`src/rtl/oled_pkg.sv`:
```
// Shared colour constants, pattern-mode encoding and default panel geometry
// for the OLED test-pattern generator.
package oled_pkg;

  localparam logic [15:0] C_RED     = 16'hF800;
  localparam logic [15:0] C_GREEN   = 16'h07E0;
  localparam logic [15:0] C_BLUE    = 16'h001F;
  localparam logic [15:0] C_WHITE   = 16'hFFFF;
  localparam logic [15:0] C_BLACK   = 16'h0000;
  localparam logic [15:0] C_YELLOW  = 16'hFFE0;
  localparam logic [15:0] C_CYAN    = 16'h07FF;
  localparam logic [15:0] C_MAGENTA = 16'hF81F;

  localparam int C_WIDTH_DEF         = 128;
  localparam int C_HEIGHT_DEF        = 160;
  localparam int C_BOX_DEF           = 16;
  localparam int C_DEBOUNCE_BITS_DEF = 16;

  typedef enum logic [1:0] {
    MODE_CHECKER  = 2'd0,
    MODE_BARS     = 2'd1,
    MODE_BOX      = 2'd2,
    MODE_GRADIENT = 2'd3
  } mode_e;

  // Classic SMPTE-like ordering, brightest bar on the left.
  function automatic logic [15:0] bar_color(input logic [2:0] idx);
    logic [15:0] c;
    case (idx)
      3'd0:    c = C_WHITE;
      3'd1:    c = C_YELLOW;
      3'd2:    c = C_CYAN;
      3'd3:    c = C_GREEN;
      3'd4:    c = C_MAGENTA;
      3'd5:    c = C_RED;
      3'd6:    c = C_BLUE;
      default: c = C_BLACK;
    endcase
    return c;
  endfunction

endpackage

```
`src/rtl/oled_pattern_gen_btn_debounce.sv`:
```
// Button conditioner: two-flop synchroniser, saturating stability counter,
// and a one-clock pulse on each debounced 0->1 transition.
module btn_debounce #(
  parameter int C_bits = 16
) (
  input  logic clki,
  input  logic rst,
  input  logic btn,
  output logic rise
);

  logic              s1, s2, s3;
  logic [C_bits-1:0] cnt;
  logic              stable;
  logic              settled;

  // Only latch once the level has held for the full count and is not changing now.
  assign settled = (s2 == s3) && (&cnt);

  always_ff @(posedge clki or posedge rst) begin
    if (rst) begin
      s1     <= 1'b0;
      s2     <= 1'b0;
      s3     <= 1'b0;
      cnt    <= '0;
      stable <= 1'b0;
      rise   <= 1'b0;
    end else begin
      s1   <= btn;
      s2   <= s1;
      s3   <= s2;
      rise <= 1'b0;
      if (s2 != s3)
        cnt <= '0;
      else if (!(&cnt))
        cnt <= cnt + {{(C_bits-1){1'b0}}, 1'b1};
      if (settled) begin
        stable <= s2;
        rise   <= s2 & ~stable;
      end
    end
  end

endmodule

```
`src/rtl/oled_pattern_gen.sv`:
```
// Zero-latency RGB565 test-pattern source for the OLED driver; animation
// state advances once per detected frame start.
module oled_pattern_gen
  import oled_pkg::*;
#(
  parameter int C_width         = C_WIDTH_DEF,
  parameter int C_height        = C_HEIGHT_DEF,
  parameter int C_box           = C_BOX_DEF,
  parameter int C_debounce_bits = C_DEBOUNCE_BITS_DEF
) (
  input  logic        clki,
  input  logic        rst,
  input  logic [6:0]  x,
  input  logic [7:0]  y,
  input  logic        btn,
  output logic [15:0] color,
  output logic        frame_tick,
  output logic [1:0]  mode
);

  localparam logic [6:0] PX_RST = 7'(C_width - 1);
  localparam logic [7:0] PY_RST = 8'(C_height - 1);
  localparam logic [6:0] BX_MAX = 7'(C_width - C_box);
  localparam logic [7:0] BY_MAX = 8'(C_height - C_box);
  localparam logic [8:0] BOX9   = 9'(C_box);

  logic [6:0] px;
  logic [7:0] py;
  logic [7:0] fcnt;
  logic [6:0] bx;
  logic [7:0] by;
  logic       dx_neg, dy_neg;
  mode_e      mode_q;
  logic       mode_pending;
  logic       press;

  btn_debounce #(.C_bits(C_debounce_bits)) u_btn (
    .clki (clki),
    .rst  (rst),
    .btn  (btn),
    .rise (press)
  );

  // Previous coordinate resets to the last pixel so the first (0,0) is a frame start.
  always_ff @(posedge clki or posedge rst) begin
    if (rst) begin
      px         <= PX_RST;
      py         <= PY_RST;
      frame_tick <= 1'b0;
    end else begin
      px         <= x;
      py         <= y;
      frame_tick <= (x == 7'd0) && (y == 8'd0) && !((px == 7'd0) && (py == 8'd0));
    end
  end

  always_ff @(posedge clki or posedge rst) begin
    if (rst) begin
      fcnt         <= 8'd0;
      bx           <= 7'd0;
      by           <= 8'd0;
      dx_neg       <= 1'b0;
      dy_neg       <= 1'b0;
      mode_q       <= MODE_CHECKER;
      mode_pending <= 1'b0;
    end else begin
      mode_pending <= press | (mode_pending & ~frame_tick);
      if (frame_tick) begin
        fcnt <= fcnt + 8'd1;
        if (mode_pending)
          mode_q <= mode_e'(mode_q + 2'd1);

        if (dx_neg) begin
          if (bx == 7'd0) begin
            dx_neg <= 1'b0;
            bx     <= 7'd1;
          end else begin
            bx <= bx - 7'd1;
          end
        end else if (bx >= BX_MAX) begin
          dx_neg <= 1'b1;
          bx     <= bx - 7'd1;
        end else begin
          bx <= bx + 7'd1;
        end

        if (dy_neg) begin
          if (by == 8'd0) begin
            dy_neg <= 1'b0;
            by     <= 8'd1;
          end else begin
            by <= by - 8'd1;
          end
        end else if (by >= BY_MAX) begin
          dy_neg <= 1'b1;
          by     <= by - 8'd1;
        end else begin
          by <= by + 8'd1;
        end
      end
    end
  end

  assign mode = mode_q;

  logic [7:0] ysum;
  logic [8:0] x9, y9, bx9, by9;
  logic       in_box;

  assign ysum   = y + fcnt;
  assign x9     = {2'b00, x};
  assign y9     = {1'b0, y};
  assign bx9    = {2'b00, bx};
  assign by9    = {1'b0, by};
  assign in_box = (x9 >= bx9) && (x9 < bx9 + BOX9) && (y9 >= by9) && (y9 < by9 + BOX9);

  always_comb begin
    color = C_BLACK;
    case (mode_q)
      MODE_CHECKER:  color = (x[3] ^ ysum[3]) ? C_GREEN : C_RED;
      MODE_BARS:     color = bar_color(x[6:4]);
      MODE_BOX:      color = in_box ? C_WHITE : C_BLUE;
      MODE_GRADIENT: color = {x[6:2], y[7:2], fcnt[7:3]};
      default:       color = C_BLACK;
    endcase
  end

endmodule

```
`config.mk`:
```
export PLATFORM = ihp-sg13g2
export DESIGN_NAME = oled_pattern_gen
export DESIGN_NICKNAME = d
export VERILOG_FILES = /design/src/rtl/oled_pkg.sv /design/src/rtl/oled_pattern_gen_btn_debounce.sv /design/src/rtl/oled_pattern_gen.sv
export SDC_FILE = /design/constraint.sdc
export NUM_CORES = 1
export LEC_CHECK = 0
export CAP_MARGIN = 10
export CORE_UTILIZATION = 37
export CTS_BUF_LIST = sg13g2_buf_4 sg13g2_buf_8
export DETAILED_ROUTE_END_ITERATION = 6
export DONT_BUFFER_PORTS = 1
export PLACE_DENSITY = 0.63
export SLEW_MARGIN = 20
export SYNTH_ARGS = -nofsm -noshare
export SYNTH_HDL_FRONTEND = slang
export SYNTH_SLANG_ARGS = --single-unit
```
`constraint.sdc`:
```
create_clock -name clki -period 2.25 [get_ports clki]
set_clock_uncertainty 0.05 [all_clocks]
set_input_delay 0.3375 -clock clki [delete_from_list [all_inputs] [get_ports clki]]
set_output_delay 0.3375 -clock clki [all_outputs]
set_load 0.005 [all_outputs]
```
Word level (Yosys, flattened, before mapping)

Index checks and enable logic that the tools add are counted.

Register bits: 65
Bits of input ports: 18
Output and inout bits: 19
Logic and storage cells: 87

Add/subtract/negate cells: 10
$lt $le $gt $ge: 6
Equal/unequal tests: 12
Multiplexer cells: 19
Bitwise logic cells: 6
Reductions and logical operators: 18

Operators by type and width:

| kind                                                     | number |
|---|---|
| one-hot mux 16 bit (7 select lines)                      | 1 |
| two-way mux 16 bit                                       | 4 |
| one-hot mux 16 bit (4 select lines)                      | 1 |
| zero test 8 bit                                          | 3 |
| two-way mux 8 bit                                        | 3 |
| zero test 7 bit                                          | 3 |
| two-way mux 7 bit                                        | 3 |
| adder 16 x 1 -> 16 bit, second input constant            | 1 |
| adder 8 x 1 -> 8 bit, second input constant              | 2 |
| AND reduction 16 bit                                     | 1 |
| adder 8 x 5 -> 9 bit, second input constant              | 1 |
| equality test 3 bit, second input constant               | 3 |
| < comparator 8 x 9 -> 1 bit                              | 1 |
| adder 7 x 5 -> 8 bit, second input constant              | 1 |
| greater-or-equal comparator 8 bit                        | 1 |
| greater-or-equal comparator 8 bit, second input constant | 1 |
| < comparator 7 x 8 -> 1 bit                              | 1 |
| subtractor 8 x 1 -> 8 bit, second input constant         | 1 |
| adder 7 x 1 -> 7 bit, second input constant              | 1 |
| greater-or-equal comparator 7 bit                        | 1 |
| greater-or-equal comparator 7 bit, second input constant | 1 |
| logical AND 1 bit                                        | 7 |
| two-way mux 1 bit                                        | 7 |
| subtractor 7 x 1 -> 7 bit, second input constant         | 1 |
| 17 further kinds                                         | 21 |

Logic depth before layout (Yosys ltp)

Gate-level depths: netlist (run 1).

Depth in word-level cells: 7
Gate-level depth with buffers: 9
Mapped depth without buffers: 6

Hierarchy

Synthesis (run 1) repeated with hierarchy kept, for this count alone.

Cells, all modules: 452
Area, all modules: 6874.5 µm²

By module, submodules not included:

| module           | times used | cells an instance | area each (µm²) | sequential area each (µm²) |
|---|---|---|---|---|
| oled_pattern_gen | 1          | 346               | 4998.4          | 2155.5 |
| btn_debounce     | 1          | 106               | 1876.1          | 1028.8 |

Least setup slack after synthesis (run 1)

OpenSTA, ideal clock, no wires.

Path type: input to output
From: input port x[5]
To: output port color[10]
Arrival: 1.232 ns
Data required time: 1.862 ns
Path slack: 0.631 ns
Stages on the path: 8
Buffers on the path: 2
Path through: buf_2 > nor2b_1 > nor2_1 > or3_1 > a221oi_1 > nand4_1 > buf_4 > o21ai_1

Word-level cells in the longest chain between the ends: 6
Elaborated cells between the ends (all ways): 15
Classes of those cells: order compare: 2; eq/ne: 6; mux: 3; reduce/logical: 4

Ends and longest elaborated chain:

| element                                                                                 | RTL line                | text |
|---|---|---|
| start, declared                                                                         | oled_pattern_gen.sv:13  | `input logic [6:0] x,` |
| < comparator 7 x 8 -> 1 bit / greater-or-equal comparator 7 bit (equally long branches) | oled_pattern_gen.sv:115 | `assign in_box = (x9 >= bx9) && (x9 < bx9 + BOX9) && (y9 >= by9) && (y9 < by9 + BOX9);` |
| logical AND 1 bit (3 in series)                                                         | oled_pattern_gen.sv:115 |  |
| two-way mux 16 bit                                                                      | oled_pattern_gen.sv:122 | `MODE_BOX: color = in_box ? C_WHITE : C_BLUE;` |
| one-hot mux 16 bit (4 select lines) *                                                   | oled_pattern_gen.sv:119 | `case (mode_q)` |
| end, declared                                                                           | oled_pattern_gen.sv:16  | `output logic [15:0] color,` |

Mark *: on every way between the ends. The rest lies on a longest branch, timed or not.

Final worst setup path (run 1)

From: register bx[6]
To: output port color[10]

Word-level cells in the longest chain between the ends: 7
Elaborated cells between the ends (all ways): 8
Classes of those cells: add/sub: 1; order compare: 2; mux: 2; reduce/logical: 3

Ends and longest elaborated chain:

| element                               | RTL line                | text |
|---|---|---|
| start, declared                       | oled_pattern_gen.sv:30  | `logic [6:0] bx;` |
| start signal, assigned                | oled_pattern_gen.sv:78  | `bx <= bx - 7'd1;` |
| start signal, assigned                | oled_pattern_gen.sv:82  | `bx <= bx - 7'd1;` |
| start signal, assigned                | oled_pattern_gen.sv:84  | `bx <= bx + 7'd1;` |
| adder 7 x 5 -> 8 bit                  | oled_pattern_gen.sv:115 |  |
| < comparator 7 x 8 -> 1 bit           | oled_pattern_gen.sv:115 |  |
| logical AND 1 bit * (3 in series)     | oled_pattern_gen.sv:115 |  |
| two-way mux 16 bit *                  | oled_pattern_gen.sv:122 |  |
| one-hot mux 16 bit (4 select lines) * | oled_pattern_gen.sv:119 |  |

Marks and branches as above.

==> impl_metrics.tcl, run 1 <==
set metrics [dict create \
    outcome "finished, violations left" \
    violations "fanout limit" \
    ff2ff_path_depth 7 \
    place_congestion 0.482 \
    dieArea_um2 29600 \
    r2r-start "by[1]$_DFFE_PP0P_" \
    initial_core_util 0.385 \
    p_leak_uw 0.691 \
    die_w_um 172 \
    ant_nets 0 \
    endpoint_kind "primary output" \
    hold_depth 1 \
    initialDrtViolationCount 204 \
    clk_pin_slew_ns 0.03 \
    antenna_found_initial 0 \
    grt_pass1_vias 3178 \
    yosys_warnings 1 \
    grtUsagemetal4 0 \
    setup-tns-final_ns 0 \
    cts.sinks 65 \
    routed-wl-metal4_um 237 \
    fmax_mhz 496 \
    viasPerCell 6.42 \
    syn_nets 478 \
    num_tap_cells 0 \
    num_vias 3215 \
    num_antenna_cells 0 \
    dpl-instance-area_um2 6830 \
    slew_headroom 0.863 \
    final_nets 506 \
    max-clock-path-buffers 2 \
    reg2reg_to "by[2]$_DFFE_PP0P_" \
    track_usage 0.0597 \
    cts_tree "built" \
    cp_slowest_cell "dfrbpq_1" \
    reg2reg_slack_ns 0.75 \
    p_per_area_nw_per_um2 343 \
    synth_cell_types 34 \
    hold_class "in2reg" \
    crit_fanout 7 \
    cts_buffers 17 \
    drc_errors 0 \
    ctsResizeCount 0 \
    metal3_usage 0.0973 \
    synth-seq-area-share 0.459 \
    layout.cells.non_filler 501 \
    whs_ns 0.0393 \
    maxCapViolCount 0 \
    wl_per_cell_um 25.1 \
    crit_arrival_ns 1.63 \
    area_delta_synth_final_pct 8.45 \
    finalSetupViolations 0 \
    syn_area_um2 6940 \
    drv_fanout 1 \
    dp_hpwl_um 9400 \
    grt.metal2_usage 0.146 \
    drive_gt1_frac 0.0559 \
    crit_top_cell "buf_1" \
    wl_metal3_um 5880 \
    critPathKind "reg2out" \
    rows 35 \
    core_um2 18000 \
    hold_path_startpoint "x[2]" \
    grt_pass1_wl_um 19900 \
    drtPass1Iterations 4 \
    path_cells "buf_1 > a21oi_1 > or3_1 > a221oi_1 > nand4_1 > buf_1 > o21ai_1" \
    grt_max_degree 17 \
    crit_family "compound AO/OA/AOI/OAI gates" \
    period_share 0.896 \
    hold_end "px[2]$_DFF_PP1_" \
    grt_setup_unrepaired "false" \
    final-hold-violation-count 0 \
    synth_seq_cells 65 \
    required_ns 1.86 \
    finalMaxSlewViolations 0 \
    htreeDepth 4 \
    start_kind "flip-flop" \
    critical_path.max_stage_delay_ns 0.25 \
    worst_pin_slew_ns 0.344 \
    synth.avg_cell_area_um2 15.1 \
    synthCells 460 \
    dp_cells 455 \
    io-pin-count 37 \
    die_h_um 172 \
    final_area_um2 7520 \
    top_usage_layer "Metal2" \
    min_period_ns 2.02 \
    drt-total-wl_um 12600 \
    io_buffers 0 \
    wl_metal2_um 6470 \
    grt-ovfl-total 0 \
    vdd_drop_max_mv 2.47 \
    path_buf_inv 2 \
    insertion_delay_ns 0.34 \
    cts_root_buf "buf_4" \
]
## worst max-delay path by stage
stage | startpoint | endpoint | slack (ns) | cells after the start
2_1_floorplan | rst | bx[0]$_DFFE_PP0P_ | 0.52 | 1
3_3_place_gp | y[2] | color[10] | 0.43 | 7
3_5_place_dp | y[2] | color[8] | 0.37 | 7
4_1_cts | by[5]$_DFFE_PP0P_ | color[8] | 0.08 | 8
5_1_grt | by[6]$_DFFE_PP0P_ | color[10] | 0.1 | 7
6_report | bx[6]$_DFFE_PP0P_ | color[10] | 0.23 | 7
## cells by family after synthesis
family	count (synthesis)	synth area share
multiplexers	4	0.0105
XOR/XNOR	26	0.0544
AND/OR/NAND/NOR	169	0.226
flip-flops	65	0.459
AO/OA/AOI/OAI	120	0.170
buffers and inverters	76	0.0803
## power breakdown
group / total, uW / switching [uW] / internal, uW
clock: 902 / 346 / 556
combinational: 94.9 / 54.7 / 40.2
sequential: 1580 / 7.29 / 1580
total: 2580 / 408 / 2170
## placed cells by master, fill, tap and decap left out, types with 12 or more instances in the layout
cell / count
nor2b_1: 17
nand3_1: 16
nand2b_1: 12
nand4_1: 12
nor2_1: 31
buf_1: 36
nand2_1: 29
a22oi_1: 18
dlygate4sd3_1: 13
a21oi_1: 28
xnor2_1: 16
buf_8: 16
o21ai_1: 61
inv_1: 51
dfrbpq_1: 65
## stage by stage
stage                     total power, uW  utilization  worst slack [ns]
after global placement               1680        0.379             0.435
after CTS                            2600        0.416            0.0777
final                                2580        0.417             0.235
after floorplan                      1670            -             0.517
after global routing                 2670        0.417            0.0969
after detailed placement             1680        0.379             0.373
## cell type report
cell class / count / area [um2]
repair buffers: 49 / 474
multi-input cells: 319 / 3200
inverters: 36 / 196
clock inverters: 15 / 81.6
flip-flops and latches: 65 / 3180
fillers: 1121 / 10500
clock buffers: 17 / 392
## timing repair
action,in CTS,in global routing
setup buffers,0,1
setup endpoints to repair,0,7
hold buffers,12,1
hold endpoints to repair,12,1
## layer usage
metal | share of wire | vias to the layer above
Metal5 | 0 | -
Metal1 | - | 1699
Metal2 | 0.51 | 1453
Metal4 | 0.019 | 0
Metal3 | 0.47 | 63
## flip-flops by register name, indices dropped and copies added, names as in the netlist
| register | flops |
|---|---|
| bx | 7 |
| by | 8 |
| dx_neg | 1 |
| dy_neg | 1 |
| fcnt | 8 |
| frame_tick | 1 |
| mode | 2 |
| mode_pending | 1 |
| px | 7 |
| py | 8 |
| u_btn.cnt | 16 |
| u_btn.rise | 1 |
| u_btn.s1 | 1 |
| u_btn.s2 | 1 |
| u_btn.s3 | 1 |
| u_btn.stable | 1 |
## Yosys cell counts
| cell | count | share of area |
|---|---|---|
| or4_1 | 1 | 0.0021 |
| a21oi_1 | 28 | 0.037 |
| nor4_1 | 8 | 0.013 |
| nand4_1 | 12 | 0.019 |
| nand3b_1 | 4 | 0.0073 |
| xor2_1 | 10 | 0.021 |
| o21ai_1 | 61 | 0.080 |
| buf_2 | 14 | 0.018 |
| nand2_1 | 29 | 0.030 |
| dfrbpq_1 | 65 | 0.46 |
| and3_1 | 4 | 0.0073 |
| buf_4 | 4 | 0.0084 |
| nand2b_2 | 1 | 0.0021 |
| inv_1 | 36 | 0.028 |
| a221oi_1 | 6 | 0.013 |
| nor3_1 | 9 | 0.012 |
| nand3_1 | 16 | 0.021 |
| a21o_1 | 6 | 0.011 |
| or2_1 | 2 | 0.0026 |
| a21oi_2 | 1 | 0.0021 |
| buf_8 | 1 | 0.0034 |
| nor2_2 | 3 | 0.0047 |
| xnor2_1 | 16 | 0.033 |
| and2_1 | 6 | 0.0078 |
| and3_2 | 5 | 0.0092 |
| a22oi_1 | 18 | 0.028 |
| nor2_1 | 31 | 0.032 |
| mux2_1 | 4 | 0.010 |
| and4_1 | 3 | 0.0063 |
| nor3_2 | 1 | 0.0024 |
| nor2b_1 | 17 | 0.022 |
| nand2b_1 | 12 | 0.016 |
| buf_1 | 21 | 0.022 |
| or3_1 | 5 | 0.0092 |
No activity file was read; power rests on OpenSTA's default activity.
==> run 2, diff against run 1 <==
==> constraint.sdc (replaced) <==
create_clock -name clki -period 2.33 [get_ports clki]
set_clock_uncertainty 0.05 [all_clocks]
set_input_delay 0.3495 -clock clki [delete_from_list [all_inputs] [get_ports clki]]
set_output_delay 0.3495 -clock clki [all_outputs]
set_load 0.005 [all_outputs]
==> run 2 against run 1 <==
- the flow still finishes with violations (fanout limit)
- combinational power decreased by 5.4%
- sequential cell count did not move
- core utilization decreased by 0.18 points
- non-clock buffer count fell by 2
- clock power is 3.1% lower
- wire length grew 1.2%
- critical endpoint is now color[15]
- largest power group unchanged
==> impl_metrics.tcl, run 2 (synthesis results as in run 1) <==
set metrics [dict create \
    viasPerCell 6.66 \
    finalMaxSlewViolations 0 \
    initial_core_util 0.385 \
    largest_register "u_btn.cnt" \
    hold_path_startpoint "x[5]" \
    io_buffers 0 \
    outcome "finished, violations left" \
    fmax_mhz 476 \
    seqPwrFrac 0.614 \
    required_ns 1.93 \
    setup-tns-final_ns 0 \
    clk_pin_slew_ns 0.04 \
    num_tap_cells 0 \
    ant_nets 0 \
    routed-wl-metal4_um 352 \
    cp_slowest_cell "dfrbpq_1" \
    drc_errors 0 \
    drive_gt1_frac 0.0561 \
    vdd_drop_max_mv 4.09 \
    die_h_um 172 \
    place_congestion 0.480 \
    insertion_delay_ns 0.33 \
    cts.sinks 65 \
    grt_pass1_vias 3161 \
    p_int_uw 2100 \
    max-clock-path-buffers 2 \
    wl_per_cell_um 25.5 \
    slew_headroom 0.851 \
    num_vias 3325 \
    p_leak_uw 0.692 \
    seq_area_um2 3180 \
    grt_max_degree 17 \
    antenna_found_initial 0 \
    dp_hpwl_um 9350 \
    final_common_cell "dfrbpq_1" \
    layout_common_cells "65 x dfrbpq_1, 61 x o21ai_1, 51 x inv_1, 36 x buf_1, 31 x nor2_1" \
    die_w_um 172 \
    finalSetupViolations 0 \
    ctsResizeCount 0 \
    crit_arrival_ns 1.70 \
    htreeDepth 4 \
    hold_class "in2reg" \
    track_usage 0.0596 \
    largest_reg_flops 16 \
    dieArea_um2 29600 \
    combPwrFrac 0.036 \
    wl_metal3_um 5940 \
    rows 35 \
    min_period_ns 2.10 \
    worst_pin_slew_ns 0.374 \
    maxCapViolCount 0 \
    multi_input_area_um2 3200 \
    fill_cells 1119 \
    io-pin-count 37 \
    p_sw_uw 397 \
    violations "fanout limit" \
    crit_path_start "bx[5]$_DFFE_PP0P_" \
    grt-ovfl-total 0 \
    core_um2 18000 \
    grt_pass1_wl_um 20100 \
    p_per_area_nw_per_um2 333 \
    crit_fanout 7 \
    drt-total-wl_um 12700 \
    final-hold-violation-count 0 \
    cts_buffers 17 \
    area_delta_synth_final_pct 7.98 \
    wl_metal2_um 6440 \
    critical_path.max_stage_delay_ns 0.23 \
    cts_tree "built" \
    period_share 0.902 \
    whs_ns 0.0225 \
    initialDrtViolationCount 149 \
    critPathKind "reg2out" \
    r2r-start "by[1]$_DFFE_PP0P_" \
    crit_top_cell "buf_1" \
    grt_setup_unrepaired "false" \
    endpoint_kind "primary output" \
    drtPass1Iterations 4 \
    power.share.switching 0.159 \
    cts_root_buf "buf_4" \
    path_cells "buf_1 > nor2b_1 > nor2_1 > or3_1 > a221oi_1 > nand4_1 > buf_1 > o21ai_1" \
    clockPowerShare 0.350 \
    final_nets 504 \
    start_kind "flip-flop" \
    num_antenna_cells 0 \
    drv_fanout 1 \
]
-- run 2: per-layer routing --
layer	global-route usage	part of all wire
Metal3	0.0979	0.47
Metal4	0.000460	0.028
Metal2	0.145	0.51
Metal5	0	0
-- run 2: cell type report --
cell class                      count  area share
Clock buffer                       17      0.0523
Clock inverter                     15      0.0109
Inverter                           36      0.0262
Timing Repair Buffer               47      0.0589
Sequential cell                    65       0.425
Multi-Input combinational cell    319       0.427
-- run 2: worst max-delay path: cells and delay by family, from the launching register on --
| family | cells | cell delay (ns) |
|---|---|---|
| DFF | 1 | 0.23 |
| and+or+nand+nor | 4 | 0.53 |
| AOI/OAI and AO/OA | 2 | 0.32 |
| buffers and inverters | 2 | 0.30 |
-- run 2: stage by stage --
step | std cells | setup WS [ns] | area, um2 | total power [uW] | util
after floorplan | 460 | 0.585 | 6940 | 1610 | -
after global placement | 455 | 0.481 | 6830 | 1620 | 0.379
after detailed placement | 455 | 0.433 | 6830 | 1620 | 0.379
after CTS | 490 | 0.0720 | 7350 | 2500 | 0.408
after global routing | 499 | 0.0810 | 7490 | 2580 | 0.415
final | 499 | 0.227 | 7490 | 2490 | 0.415
-- run 2: worst paths after layout --
kind / to / slack (ns) / cells past startpoint
max: color[15] / 0.23 / 8
min: px[5]$_DFF_PP1_ / 0.02 / 1
max reg2reg: by[2]$_DFFE_PP0P_ / 0.78 / 7
min reg2reg: u_btn.s2$_DFF_PP0_ / 0.15 / 0
max in group asynchronous: px[2]$_DFF_PP1_ / 1.43 / 3
min in group asynchronous: by[0]$_DFFE_PP0P_ / 0.25 / 1
-- run 2: power by group through the flow --
stage	sequential, uW	clock (uW)	combinational (uW)
6_report	1530	874	89.8
5_1_grt	1530	945	101
4_1_cts	1530	886	81.2
3_5_place_dp	1550	0	77.5
3_3_place_gp	1540	0	75.6
2_1_floorplan	1550	0	62.7
-- run 2: repair_timing --
item | CTS | global route
hold buffers | 3 | 8
setup buffers | 0 | 1
endpoints found under the hold margin | 3 | 8
setup endpoints to repair | 0 | 7
==> run 3, diff against run 2 <==
--- a/config.mk
+++ b/config.mk
@@ -10,6 +10,7 @@
 export CTS_BUF_LIST = sg13g2_buf_4 sg13g2_buf_8
 export DETAILED_ROUTE_END_ITERATION = 6
 export DONT_BUFFER_PORTS = 1
+export HOLD_SLACK_MARGIN = 0.05
 export PLACE_DENSITY = 0.63
 export SLEW_MARGIN = 20
 export SYNTH_ARGS = -nofsm -noshare
==> constraint.sdc (replaced) <==
create_clock -name clki -period 2.7 [get_ports clki]
set_clock_uncertainty 0.05 [all_clocks]
set_input_delay 0.405 -clock clki [delete_from_list [all_inputs] [get_ports clki]]
set_output_delay 0.405 -clock clki [all_outputs]
set_load 0.005 [all_outputs]
==> run 3 against run 2 <==
- the flow still finishes with violations (fanout limit)
- sequential share of layout area is 0.18 points higher
- global-route usage hardly changed
- via count is 5.3% lower
- critical path type unchanged
- largest cell class unchanged
==> impl_metrics.tcl, run 3 (synthesis results as in run 1) <==
set metrics [dict create \
    outcome "finished, violations left" \
    violations "fanout limit" \
    clk_pin_slew_ns 0.03 \
    total_power_uw 2150 \
    drt-total-wl_um 12500 \
    drive_gt1_frac 0.0565 \
    antenna_found_initial 0 \
    initial_core_util 0.385 \
    top_usage_layer "Metal2" \
    cts_buffers 17 \
    ctsResizeCount 0 \
    max-clock-path-buffers 2 \
    cts.sinks 65 \
    rows 35 \
    maxCapViolCount 0 \
    die_w_um 172 \
    htreeDepth 4 \
    wl_per_cell_um 25.1 \
    worst_pin_slew_ns 0.343 \
    grt_setup_unrepaired "false" \
    fmax_mhz 435 \
    final_area_um2 7460 \
    io_buffers 0 \
    critPathKind "reg2out" \
    dp_hpwl_um 9380 \
    final-hold-violation-count 0 \
    drc_errors 0 \
    initialDrtViolationCount 271 \
    dieArea_um2 29600 \
    dpl-instance-area_um2 6820 \
    grt_max_degree 17 \
    slew_headroom 0.863 \
    path_buf_inv 2 \
    required_ns 2.25 \
    insertion_delay_ns 0.34 \
    endpoint_kind "primary output" \
    min_period_ns 2.30 \
    cts_root_buf "buf_4" \
    path_cells "buf_1 > and3_2 > nand2b_1 > nand4_1 > a221oi_1 > nand4_1 > buf_1 > o21ai_1" \
    grt_pass1_vias 3183 \
    period_share 0.852 \
    io-pin-count 37 \
    largest_reg_flops 16 \
    start_kind "flip-flop" \
    layout_common_cells "65 x dfrbpq_1, 61 x o21ai_1, 51 x inv_1, 34 x buf_1, 31 x nor2_1" \
    crit_fanout 7 \
    hold_class "in2reg" \
    drv_fanout 1 \
    crit_arrival_ns 1.85 \
    core_um2 18000 \
    grt-ovfl-total 0 \
    cts_tree "built" \
    finalMaxSlewViolations 0 \
    grt.metal2_usage 0.148 \
    metal3_usage 0.0952 \
    final_common_cell "dfrbpq_1" \
    num_vias 3149 \
    grt_pass1_wl_um 20100 \
    critical_path.max_stage_delay_ns 0.28 \
    largest_register "u_btn.cnt" \
    setup-tns-final_ns 0 \
    drtPass1Iterations 4 \
    cp_slowest_cell "nand4_1" \
    crit_family "simple AND/OR/NAND/NOR gates" \
    finalSetupViolations 0 \
    vdd_drop_max_mv 4.58 \
    p_leak_uw 0.693 \
    ant_nets 0 \
    area_delta_synth_final_pct 7.53 \
    num_antenna_cells 0 \
    p_per_area_nw_per_um2 288 \
    final_nets 501 \
    place_congestion 0.480 \
    track_usage 0.0596 \
    viasPerCell 6.35 \
    num_tap_cells 0 \
    die_h_um 172 \
    grtUsagemetal4 0.000307 \
]
## run 3: per-stage QoR
stage                      util  worst slack (ns)  hold slack [ns]  cells
final                     0.414             0.399           0.0810    496
after global routing      0.414             0.266           0.0525    496
after CTS                 0.408             0.421           0.0525    490
after detailed placement  0.378             0.727            0.136    454
after global placement    0.378             0.756            0.135    454
after floorplan               -             0.900            0.134    460
## run 3: cell type report
cell class	instances	area, um2
Timing Repair Buffer	44	410
Multi-Input combinational cell	319	3200
Sequential cell	65	3180
Clock buffer	17	392
Inverter	36	196
Clock inverter	15	81.6
Fill cell	1125	10600
## run 3: routing by layer
metal   up-vias  routed length, um
Metal2     1388               6280
Metal1     1689                  -
Metal3       72               5770
Metal5        -                  0
Metal4        0                402
## run 3: path summary, 6_finish.rpt
path                                    start             endpoint  slack (ns)  cells past startpoint
setup / recovery            by[4]$_DFFE_PP0P_            color[10]        0.40                      8
max in group asynchronous                 rst    bx[3]$_DFFE_PP0P_        1.59                      4
hold reg to reg            u_btn.s1$_DFF_PP0_   u_btn.s2$_DFF_PP0_        0.14                      0
hold / removal                           y[2]      py[2]$_DFF_PP1_        0.08                      1
setup reg to reg            by[2]$_DFFE_PP0P_    by[2]$_DFFE_PP0P_        1.18                      7
min in group asynchronous                 rst  fcnt[0]$_DFFE_PP0P_        0.30                      1
## run 3: where the power goes
group | internal (uW) | total (uW) | switching, uW
Sequential | 1310 | 1320 | 6.07
Combinational | 31.2 | 75.1 | 43.9
Clock | 463 | 753 | 289
## run 3: repair_timing
action                                 in CTS  in global routing
endpoints found under the hold margin       4                  6
hold buffers                                4                  6
setup buffers                               0                  0
